--- src/rtl/bit_serial_mac_ctrl.sv ---
// Bit-serial unsigned multiply-accumulate sequencer: acc += a*b through one shared full adder.
// Build option SKIP_ZERO_EN: skip ADD passes for zero multiplier bits (data-dependent latency).

module full_adder (
    input  logic a,
    input  logic b,
    input  logic carry_in,
    output logic sum,
    output logic carry_out
);
    assign sum       = a ^ b ^ carry_in;
    assign carry_out = (a & b) | (carry_in & (a ^ b));
endmodule

// state | meaning
// IDLE  | waiting for start/clear
// ADD   | one full-adder bit per cycle over the whole accumulator
// SHIFT | advance to the next multiplier bit
// DONE  | one-cycle result pulse, acc already updated
module bit_serial_mac_ctrl #(
    parameter int WIDTH     = 4,
    parameter int ACC_WIDTH = 12
) (
    input  logic                 clk,
    input  logic                 reset,
    input  logic                 start,
    input  logic                 clear,
    input  logic [WIDTH-1:0]     a,
    input  logic [WIDTH-1:0]     b,
    output logic                 busy,
    output logic                 done,
    output logic [ACC_WIDTH-1:0] acc,
    output logic                 overflow
);
    localparam int CW = $clog2(ACC_WIDTH);
    localparam int PW = $clog2(WIDTH);
    localparam logic [CW-1:0] BIT_LAST  = CW'(ACC_WIDTH - 1);
    localparam logic [PW-1:0] PASS_LAST = PW'(WIDTH - 1);

    typedef enum logic [1:0] {IDLE, ADD, SHIFT, DONE} state_t;
    state_t state, state_next;

    logic [ACC_WIDTH-1:0] acc_sr;
    logic [ACC_WIDTH-1:0] addend_sr;
    logic [WIDTH-1:0]     mult_sr;
    logic [CW-1:0]        bit_cnt;
    logic [PW-1:0]        pass_cnt;
    logic                 carry_ff;
    logic                 fa_sum;
    logic                 fa_cout;

    full_adder fa (
        .a         (acc_sr[0]),
        .b         (addend_sr[0] & mult_sr[0]),
        .carry_in  (carry_ff),
        .sum       (fa_sum),
        .carry_out (fa_cout)
    );

    always_ff @(posedge clk or posedge reset) begin
        if (reset) state <= IDLE;
        else       state <= state_next;
    end

    always_comb begin
        state_next = state;
        busy       = (state != IDLE);
        done       = (state == DONE);
        case (state)
            IDLE: begin
                if (start) begin
`ifdef SKIP_ZERO_EN
                    state_next = b[0] ? ADD : SHIFT;
`else
                    state_next = ADD;
`endif
                end
            end
            ADD: begin
                if (bit_cnt == BIT_LAST) state_next = SHIFT;
            end
            SHIFT: begin
                if (pass_cnt == PASS_LAST) state_next = DONE;
                else begin
`ifdef SKIP_ZERO_EN
                    // mult_sr[1] becomes mult_sr[0] after this cycle's shift
                    state_next = mult_sr[1] ? ADD : SHIFT;
`else
                    state_next = ADD;
`endif
                end
            end
            DONE:    state_next = IDLE;
            default: state_next = IDLE;
        endcase
    end

    always_ff @(posedge clk or posedge reset) begin
        if (reset) begin
            acc       <= '0;
            overflow  <= 1'b0;
            acc_sr    <= '0;
            addend_sr <= '0;
            mult_sr   <= '0;
            bit_cnt   <= '0;
            pass_cnt  <= '0;
            carry_ff  <= 1'b0;
        end else begin
            case (state)
                IDLE: begin
                    if (clear) begin
                        acc      <= '0;
                        overflow <= 1'b0;
                    end
                    if (start) begin
                        acc_sr    <= clear ? '0 : acc;
                        addend_sr <= {{(ACC_WIDTH-WIDTH){1'b0}}, a};
                        mult_sr   <= b;
                        bit_cnt   <= '0;
                        pass_cnt  <= '0;
                        carry_ff  <= 1'b0;
                    end
                end
                ADD: begin
                    acc_sr    <= {fa_sum, acc_sr[ACC_WIDTH-1:1]};
                    addend_sr <= {addend_sr[0], addend_sr[ACC_WIDTH-1:1]};
                    carry_ff  <= fa_cout;
                    bit_cnt   <= bit_cnt + CW'(1);
                    // carry out of the MSB is dropped; only the sticky flag remembers it
                    if (bit_cnt == BIT_LAST && fa_cout) overflow <= 1'b1;
                end
                SHIFT: begin
                    addend_sr <= addend_sr << 1;
                    mult_sr   <= mult_sr >> 1;
                    carry_ff  <= 1'b0;
                    bit_cnt   <= '0;
                    pass_cnt  <= pass_cnt + PW'(1);
                    if (pass_cnt == PASS_LAST) acc <= acc_sr;
                end
                default: ;
            endcase
        end
    end
endmodule

--- config.mk ---
export PLATFORM = asap7
export DESIGN_NAME = bit_serial_mac_ctrl
export DESIGN_NICKNAME = d
export VERILOG_FILES = /design/src/rtl/bit_serial_mac_ctrl.sv
export SDC_FILE = /design/constraint.sdc
export NUM_CORES = 1
export LEC_CHECK = 0
export BUFFER_PORTS_ARGS = -buffer_cell BUFx2_ASAP7_75t_R
export CAP_MARGIN = 40
export CORE_MARGIN = 1
export CORE_UTILIZATION = 30
export CORNER = TC
export CTS_CLUSTER_DIAMETER = 20
export CTS_CLUSTER_SIZE = 28
export DETAILED_ROUTE_END_ITERATION = 16
export GPL_ROUTABILITY_DRIVEN = 0
export GPL_TIMING_DRIVEN = 0
export SLEW_MARGIN = 20
export SYNTH_ARGS = -nofsm -noshare
export SYNTH_HDL_FRONTEND = slang
export SYNTH_SLANG_ARGS = --single-unit
--- constraint.sdc ---
# times in ps, capacitances in fF
create_clock -name clk -period 251 [get_ports clk]
set_input_delay 50.2 -clock clk [delete_from_list [all_inputs] [get_ports clk]]
set_output_delay 50.2 -clock clk [all_outputs]
set_load 1 [all_outputs]
# Yosys cells after proc, flatten, opt, wreduce, memory -nomap -nowiden
# Cells that the tools add are included.
[classes] bitwise=6 n_eq_ne=10 muxes=22 n_reduce_logical=12 addsub=2 n_shift=0 n_div=0 n_mul=0 order_cmp=0
[op_table] cell="12-bit 2-to-1 mux" n=4
[op_table] cell="12-bit case mux with 2 select lines" n=2
[op_table] cell="12-bit case mux with 3 select lines" n=1
[op_table] cell="4-bit case mux with 3 select lines" n=1
[op_table] cell="2-bit inequality test, second input constant" n=5
[op_table] cell="2-bit AND reduction" n=5
[op_table] cell="2-bit 2-to-1 mux" n=4
[op_table] cell="4-bit 2-to-1 mux" n=2
[op_table] cell="2-bit case mux with 4 select lines" n=1
[op_table] cell="4-bit case mux with 2 select lines" n=1
[op_table] cell="2-bit == test, second input constant" n=3
[op_table] cell="2-bit nonzero test" n=3
[op_table] cell="4-bit by 1-bit adder with 4-bit output, second input constant" n=1
[op_table] cell="4-bit == test, second input constant" n=1
[op_table] cell="2-bit case mux with 2 select lines" n=1
[op_table] cell="1-bit bitwise AND" n=3
[op_table] cell="1-bit 2-to-1 mux" n=3
[op_table] cell="1-bit case mux with 3 select lines" n=1
[op_table] cell="3-bit AND reduction" n=1
[op_table] cell="3-bit nonzero test" n=1
[op_table] cell="2-bit by 1-bit adder with 2-bit output, second input constant" n=1
[op_table] cell="2-bit by 1-bit == test with 1-bit output, second input constant" n=1
[op_table] cell="2-bit logical NOT" n=1
[op_table] cell="1-bit case mux with 2 select lines" n=1
[op_table] cell="other kinds (3)" n=4
[word_totals] word_cells=61 inputBits=12 ramBits=0 romBits=0 latchBits=0 out_inout_bits=15 reg_bits=50 n_memories=0

# Logic depth before layout (Yosys ltp)
# Gate-level depths: netlist of run 1.
[logic_depth] ltp_word=7 depth_mapped=6 mapped_depth_nobuf=4

# Hierarchy
# Synthesis of run 1 repeated with hierarchy kept, for this count alone.
[hier_totals] cells_unflattened=270 area_unflattened_um2=39.585
[by_module_without_submodules] module="bit_serial_mac_ctrl" seq_area_each_um2=18.954 cells_per_inst=267 area_each_um2=39.235 instances=1
[by_module_without_submodules] module="full_adder" seq_area_each_um2=0.000 cells_per_inst=3 area_each_um2=0.350 instances=1

# Worst setup path after synthesis of run 1
# No wires, ideal clock.
[synth_timing] path_kind="reg2reg" from="register state[1]" to="register acc_sr[0]" arrival_ps=190.7 path_slack_ps=35.4 path_stages_with_launch=6 n_path_buf=2 period_less_slack_ps=215.6 setup_time_ps=24.9 t_required_ps=226.1 path_cell_list="DFFASRHQNx1 -> BUFx6f -> BUFx3 -> AO21x1 -> OA211x2 -> AOI21x1"
[synth_via] elab_chain_cells=3 elab_cells_between_ends=6 cone_classes="eq/ne (2); mux (1); reduce/logical (3)"
[synth_rtl] element="from (decl)" line="41" rtl="state_t state, state_next;"
[synth_rtl] element="from (signal assigned)" line="62" rtl="else state <= state_next;"
[synth_rtl] element="2-bit by 1-bit == test with 1-bit output / 2-bit logical NOT (equally long branches)" line="109" rtl="case (state)"
[synth_rtl] element="2-bit nonzero test (no line) / 2-bit inequality test (equally long branches)"
[synth_rtl] element="2-bit AND reduction (no line)"
[synth_rtl] element="to (signal assigned)" line="116" rtl="acc_sr <= clear ? '0 : acc;"
[synth_rtl] element="to (signal assigned)" line="125" rtl="acc_sr <= {fa_sum, acc_sr[ACC_WIDTH-1:1]};"
[synth_rtl] element="to (decl)" line="43" rtl="logic [ACC_WIDTH-1:0] acc_sr;"
# Parallel ways exist; a longest one is shown, timed or not.
# A chain may end at the register's enable or synchronous reset.

# Worst setup path in the final report of run 1
[layout_timing] from="register state[0]" to="output port done"
[layout_via] elab_chain_cells=1
[layout_rtl] element="2-bit == test" line="68" rtl="done = (state == DONE);"
[layout_rtl] element="to (decl)" line="31" rtl="output logic done,"
# No other way between the ends.

==> results of run 1 <==
timing repair:
| action | in CTS | in global routing |
|---|---|---|
| endpoints found under the hold margin | 14 | 0 |
| setup buffers | 4 | 2 |
| cloned | 0 | 0 |
| endpoints found under the setup margin | 2 | 2 |
| resized for setup | 1 | 2 |
| hold buffers | 1 | 0 |
metrics by stage:
step / util (%) / power [mW] / hold WS (ps) / cell area (um^2)
after global routing: 37.2 / 0.336 / 15.4 / 48.3
after CTS: 37.0 / 0.328 / 15.4 / 48.0
after detailed placement: 36.1 / 0.206 / 60.9 / 46.8
after floorplan: - / 0.199 / 58.2 / 42.0
final: 37.2 / 0.326 / 14.6 / 48.3
after global placement: 35.6 / 0.204 / 60.9 / 46.3
placed cells by master (no fill, tap or decap), drive strengths merged:
master	count
AND2	5
AND3	12
AND4	1
AO21	28
AO22	2
AO221	8
AOI21	13
BUF	59
DFFASRHQN	50
FA	1
INV	38
NAND2	5
NOR2	18
OA21	8
OA211	26
OAI21	4
OAI22	12
OR2	19
OR3	2
OR4	1
TIEHI	50
worst max path at each step:
| stage | to | slack, ps | cells after the start |
|---|---|---|---|
| 2_1_floorplan | acc_sr[0] | 35 | 5 |
| 3_3_place_gp | addend_sr[1] | 18 | 2 |
| 3_5_place_dp | acc_sr[0] | 17 | 5 |
| 4_1_cts | done | 0.9 | 3 |
| 5_1_grt | done | 0.4 | 3 |
| 6_report | done | 6 | 3 |
sequential cells by signal, indices dropped and copies added, names as in the netlist:
| signal | flops |
|---|---|
| bit_cnt | 4 |
| overflow | 1 |
| pass_cnt | 2 |
| acc_sr | 12 |
| addend_sr | 12 |
| mult_sr | 4 |
| state | 2 |
| carry_ff | 1 |
| acc | 12 |
logic make-up (layout without fill, tap and decap cells):
| family | after synthesis | in the layout | share of synthesized area (%) |
|---|---|---|---|
| buf+inv | 55 | 97 | 8.82 |
| compound gates | 101 | 101 | 28.8 |
| fa+ha+maj | 1 | 1 | 0.512 |
| other cells | 1 | 50 | 0.110 |
| flops | 50 | 50 | 47.6 |
| simple gates | 63 | 63 | 14.2 |
worst max-delay path, delay by kind of cell (launching register included):
family | cells | cell delay (ps)
buf+inv | 2 | 50
flops | 1 | 70
simple gates | 1 | 14
layer usage:
| layer | GRT usage (%) | wire, um | vias up | share of wire [%] |
|---|---|---|---|---|
| M1 | - | - | 1060 | - |
| M3 | 11.2 | 399 | 127 | 49 |
| M2 | 12.9 | 329 | 1613 | 40 |
| M7 | 0 | 0 | - | 0 |
| M5 | 1.50 | 22 | 0 | 2.7 |
| M6 | 0 | 0 | 0 | 0 |
| M4 | 1.68 | 62 | 20 | 7.6 |
area by class of cell:
type,count,area share [%]
buffer,20,4.23
clock buffer,5,1.06
clock inverter,3,0.513
inverter,35,3.26
multi-input combinational,165,36.0
sequential,50,39.2
tap,84,5.07
tie,50,4.53
timing repair buffer,34,6.10
power groups by stage:
stage	clock network [mW]	logic, mW	registers (mW)
floorplan	0	0.0170	0.182
global placement	0	0.0217	0.182
detailed placement	0	0.0244	0.182
CTS	0.128	0.0247	0.175
global route	0.135	0.0265	0.175
finish	0.126	0.0247	0.175
==> summary.md, run 1 <==
| Metric | Value |
|---|---|
| Reg area | 19.0 um^2 |
| Critical R2R Launch | state[1] |
| Sequential share of the synthesized area | 47.6% |
| Worst Path Arrival | 195 ps |
| Die Y | 13.5 um |
| Cell leakage power | 44.3 nW |
| Fin crit period | 245 ps |
| Largest cells by area after synthesis | DFFASRHQNx1 (48%), OA211x2 (7.6%), AO21x1 (5.9%) |
| Final WL | 815 um |
| Final setup vio count | 0 |
| TNS Setup | 0 ps |
| CP max FO | 3 |
| Filler cells | 659 |
| Status | finished clean |
| Comb power frac | 7.6% |
| Clk sink count | 50 |
| Largest net degree at the start of global routing | 25 |
| Synth Flop Type | DFFASRHQNx1 |
| DRC viols | 0 |
| Internal power | 0.227 mW |
| Die area | 183 um^2 |
| Crit. End Element | primary output |
| H-tree Lvls | 2 |
| Synth top cells by count | DFFASRHQNx1 (50), INVx1 (34), AO21x1 (27) |
| Hold Fails Final Rpt | 0 |
| Clk network pwr share | 38.7% |
| CTS root buf | BUFx4 |
| Post-layout net count | 374 |
| Slew Limit Fails | 0 |
| Post-Syn Area | 39.8 um^2 |
| Multi-input gate area in the final layout | 17.4 um^2 |
| Iter 0 DRT Violations | 59 |
| Buffers on Ports | 25 |
| Register-to-register setup slack | 7 ps |
| R2R Path End | acc_sr[11] |
| Crit-path max cell delay | 70 ps |
| Least-Margin Pin Slew | 69.0 ps |
| Pwr per Cell Area | 6760 nW/um^2 |
| CTS max path bufs | 2 |
| Final worst slack | 6.29 ps |
| Hpwl dp | 574 um |
| Sw Ratio | 30.4% |
| DP Cell Count | 431 |
| Clock transition at the registers of the reported paths | 30 ps |
| Crit-path cells | BUFx3 > NOR2x2 > BUFx2 |
| Most instantiated library cell after synthesis | DFFASRHQNx1 |
| Worst Clk Skew | 5.05 ps |
| RSZ-0062 raised after global routing | false |
| Avg WL per Cell | 1.83 um |
| Post-synth top area cell | DFFASRHQNx1 |
| Worst Reg-to-Reg Cells | 6 |
| Area growth syn-to-layout | 21.2% |
| Switch Pwr | 0.0992 mW |
| Synth top area share | 47.6% |
| CTS tree | done |
| Maximum vdd ir drop | 0.00217 V |
| Post-synthesis async set-or-reset flop share | 100% |
| Worst setup SP type | flop |
| CP required | 201 ps |
| Fin cells | 446 |
| F_max | 4090 MHz |
| Later-pin clock latency in the skew report | 61 ps |
| Mean Syn Cell Area | 0.147 um^2 |
| Slowest CP cell | DFFASRHQNx1 |
| Chip width | 13.5 um |
| Global route total overflow | 0 |
| Worst hold path class | primary input to async pin |
| Detailed Routing Iterations Pass 1 | 4 |
| Crit Path Category | flop to primary output |
| Synth cell types | 28 |
| CTS buffer count | 5 |
| Ports | 27 |
| FP Rows | 42 |
| Synth Register Bits | 50 |
| Maxcap violations | 0 |
| Diodes inserted | 0 |
| Via Count | 2,820 |
| Pre-CTS WS | 17.0 ps |
| Vias in the first global route | 2,640 |
| Synth Warn # | 1 |
| Starting Density | 30.7% |
| Max-slew headroom | 78.4% |
| First-pass GRT wire length | 1290 um |
| Vias per cell | 6.32 |
| Critical Path Source | state[0] |
| Core area | 130 um^2 |
| Reg power frac | 53.7% |
| Layout cell share with drive strength beyond 1 | 34.5% |
| GR Util All Layers | 5.58% |
| Post-route clock period utilization | 97.5% |
| ANT nets after route | 0 |
| Synth Instances | 271 |
Power figures use the tool's default switching activity.
==> run 2: changes to the inputs <==
--- a/config.mk
+++ b/config.mk
@@ -15,6 +15,7 @@
 export DETAILED_ROUTE_END_ITERATION = 16
 export GPL_ROUTABILITY_DRIVEN = 0
 export GPL_TIMING_DRIVEN = 0
+export PLACE_DENSITY = 0.54
 export SLEW_MARGIN = 20
 export SYNTH_ARGS = -nofsm -noshare
 export SYNTH_HDL_FRONTEND = slang
==> summary.md, run 2 (synthesized netlist as in run 1, its figures left out) <==
| Metric | Value |
|---|---|
| Starting Density | 30.7% (unchanged) |
| Detailed Routing Iterations Pass 1 | 3 (-1) |
| CTS buffer count | 5 (unchanged) |
| Die Y | 13.5 um (unchanged) |
| Largest net degree at the start of global routing | 22 (-12%) |
| F_max | 4110 MHz (+0.49%) |
| CTS root buf | BUFx4 |
| First-pass GRT wire length | 1330 um (+3.1%) |
| Diodes inserted | 0 (unchanged) |
| Final setup vio count | 0 (unchanged) |
| Crit-path cells | BUFx6f > NAND2x2 > BUFx2 |
| GR Util All Layers | 5.77% (+0.19 points) |
| Max-slew headroom | 78.0% (-0.44 points) |
| Most frequent cells in the layout | DFFASRHQNx1 (50), TIEHIx1 (50), BUFx2 (34) |
| DRC viols | 0 (unchanged) |
| Iter 0 DRT Violations | 89 (+51%) |
| Placed Area | 46.8 um^2 (about the same) |
| Later-pin clock latency in the skew report | 60 ps (about the same) |
| DP Cell Count | 431 (unchanged) |
| Crit. End Element | primary output |
| Clk sink count | 50 (unchanged) |
| ANT nets after route | 0 (unchanged) |
| Ports | 27 (unchanged) |
| Cell leakage power | 44.1 nW (-0.44%) |
| Regs by FF count | acc (12), acc_sr (12), addend_sr (12) |
| Worst Reg-to-Reg Cells | 6 (unchanged) |
| Total power | 0.344 mW (+5.3%) |
| CTS max path bufs | 2 (unchanged) |
| Maxcap violations | 0 (unchanged) |
| DR WL M4 | 51 um (-18%) |
| R2R Path End | acc_sr[6] |
| Core area | 130 um^2 (unchanged) |
| Vias per cell | 6.11 (-3.4%) |
| Slew Limit Fails | 0 (unchanged) |
| Post-layout net count | 371 (-0.80%) |
| DR top layer | M5 |
| H-tree Lvls | 2 (unchanged) |
| Final worst slack | 7.48 ps (+1.19 ps) |
| Chip width | 13.5 um (unchanged) |
| Register-to-register setup slack | 11 ps (+4 ps) |
| M2 wire length | 340 um (+3.3%) |
| Worst setup SP type | flop |
| Worst hold path class | primary input to async pin |
| Multi-input gate area in the final layout | 17.4 um^2 (unchanged) |
| Critical path's top delay family | flip-flops |
| Final WL | 805 um (-1.2%) |
| Worst Clk Skew | 4.32 ps (-0.723 ps) |
| Global route total overflow | 0 (unchanged) |
| CP required | 201 ps (about the same) |
| CTS tree | done |
| Clock transition at the registers of the reported paths | 28 ps (-2 ps) |
| Stages on worst setup path | 3 (unchanged) |
| Crit Path Category | flop to primary output |
| Layout cell share with drive strength beyond 1 | 34.0% (-0.55 points) |
| Hold slack | 16.1 ps (+1.57 ps) |
| Die area | 183 um^2 (unchanged) |
| Pre-CTS WS | 19.0 ps (+1.96 ps) |
| WP buf/inv | 2 (unchanged) |
| Fin cells | 443 (-0.67%) |
| M3 wire length | 392 um (-1.8%) |
| Pwr per Cell Area | 7120 nW/um^2 (+5.4%) |
| Post-route clock period utilization | 97.0% (-0.48 points) |
| Worst Path Arrival | 193 ps (about the same) |
| Crit-path max cell delay | 69 ps (about the same) |
| Via Count | 2,707 (-4.0%) |
| Filler cells | 641 (-2.7%) |
| Maximum vdd ir drop | 0.00228 V (+5.0%) |
| Vias in the first global route | 2,641 (+0.038%) |
| Fin crit period | 244 ps (-1.19 ps) |
| Slowest CP cell | DFFASRHQNx1 |
| Hpwl dp | 572 um (-0.40%) |
| Avg WL per Cell | 1.82 um (-0.56%) |
| CP max FO | 10 (+7) |
| Reg area | 19.0 um^2 (unchanged) |
| Final Cell Area | 48.2 um^2 (-0.12%) |
| Status | finished clean |
| Area growth syn-to-layout | 21.1% |
| Hold Fails Final Rpt | 0 (unchanged) |
| Least-Margin Pin Slew | 70.4 ps (+1.42 ps) |
| FP Rows | 42 (unchanged) |
| Critical R2R Launch | state[1] |
| Buffers on Ports | 25 (unchanged) |
-- run 2: cell types whose count changed in the layout (fill, tap and decap cells not counted) --
cell     change
BUFx16f      -1
BUFx3        -3
BUFx12       +1
INVx3        -2
BUFx12f      +1
BUFx6f       +1
BUFx10       -1
BUFx8        +2
BUFx4f       -1
-- run 2: worst reg2reg max path: stages, from the launching register on --
cell and delay [ps]:
DFFASRHQNx1 68, BUFx6f 27, BUFx6f 21, OA21x2 20, BUFx2 29, OA211x2 44
AOI21x1 13
-- run 2: how the worst max path moves through the flow --
| stage | slack (ps) | to | start |
|---|---|---|---|
| floorplan | 35 | acc_sr[0] | state[1] |
| global placement | 16 | acc[2] | reset |
| detailed placement | 19 | acc_sr[6] | state[1] |
| CTS | 2 | busy | state[0] |
| global route | -2 | busy | state[0] |
| finish | 7 | busy | state[0] |
-- run 2: report_power, final --
| group | internal (mW) | switching (mW) | total, mW |
|---|---|---|---|
| clock | 0.0654 | 0.0782 | 0.144 |
| sequential | 0.175 | 0 | 0.175 |
| combinational | 0.00923 | 0.0153 | 0.0245 |
| total | 0.250 | 0.0935 | 0.344 |
-- run 2: layout make-up --
class	instances	share of cell area, %
clock inverter	1	0.212
clock buffer	7	1.78
tap	84	5.08
multi-input combinational	165	36.1
inverter	35	3.26
timing repair buffer	31	5.62
sequential	50	39.3
buffer	20	4.17
tie	50	4.53
-- run 2: stage by stage --
stage	setup TNS (ps)	util, %
4_1_cts	0	37.1
3_3_place_gp	0	35.6
2_1_floorplan	0	-
5_1_grt	-1.78	37.2
6_report	0	37.2
3_5_place_dp	0	36.0
-- run 2: layer usage --
metal / GRT usage, % / vias up
M1: - / 1053
M4: 1.83 / 17
M5: 1.73 / 0
M3: 11.1 / 90
M7: 0 / -
M2: 13.6 / 1547
M6: 0 / 0
-- run 2: what timing repair did --
action                                 in CTS  in global routing
setup endpoints to repair                   2                  2
hold buffers                                1                  0
pin swaps                                   0                  0
gates resized for setup                     0                  3
setup buffers                               3                  0
endpoints found under the hold margin       9                  0
cloned                                      0                  0
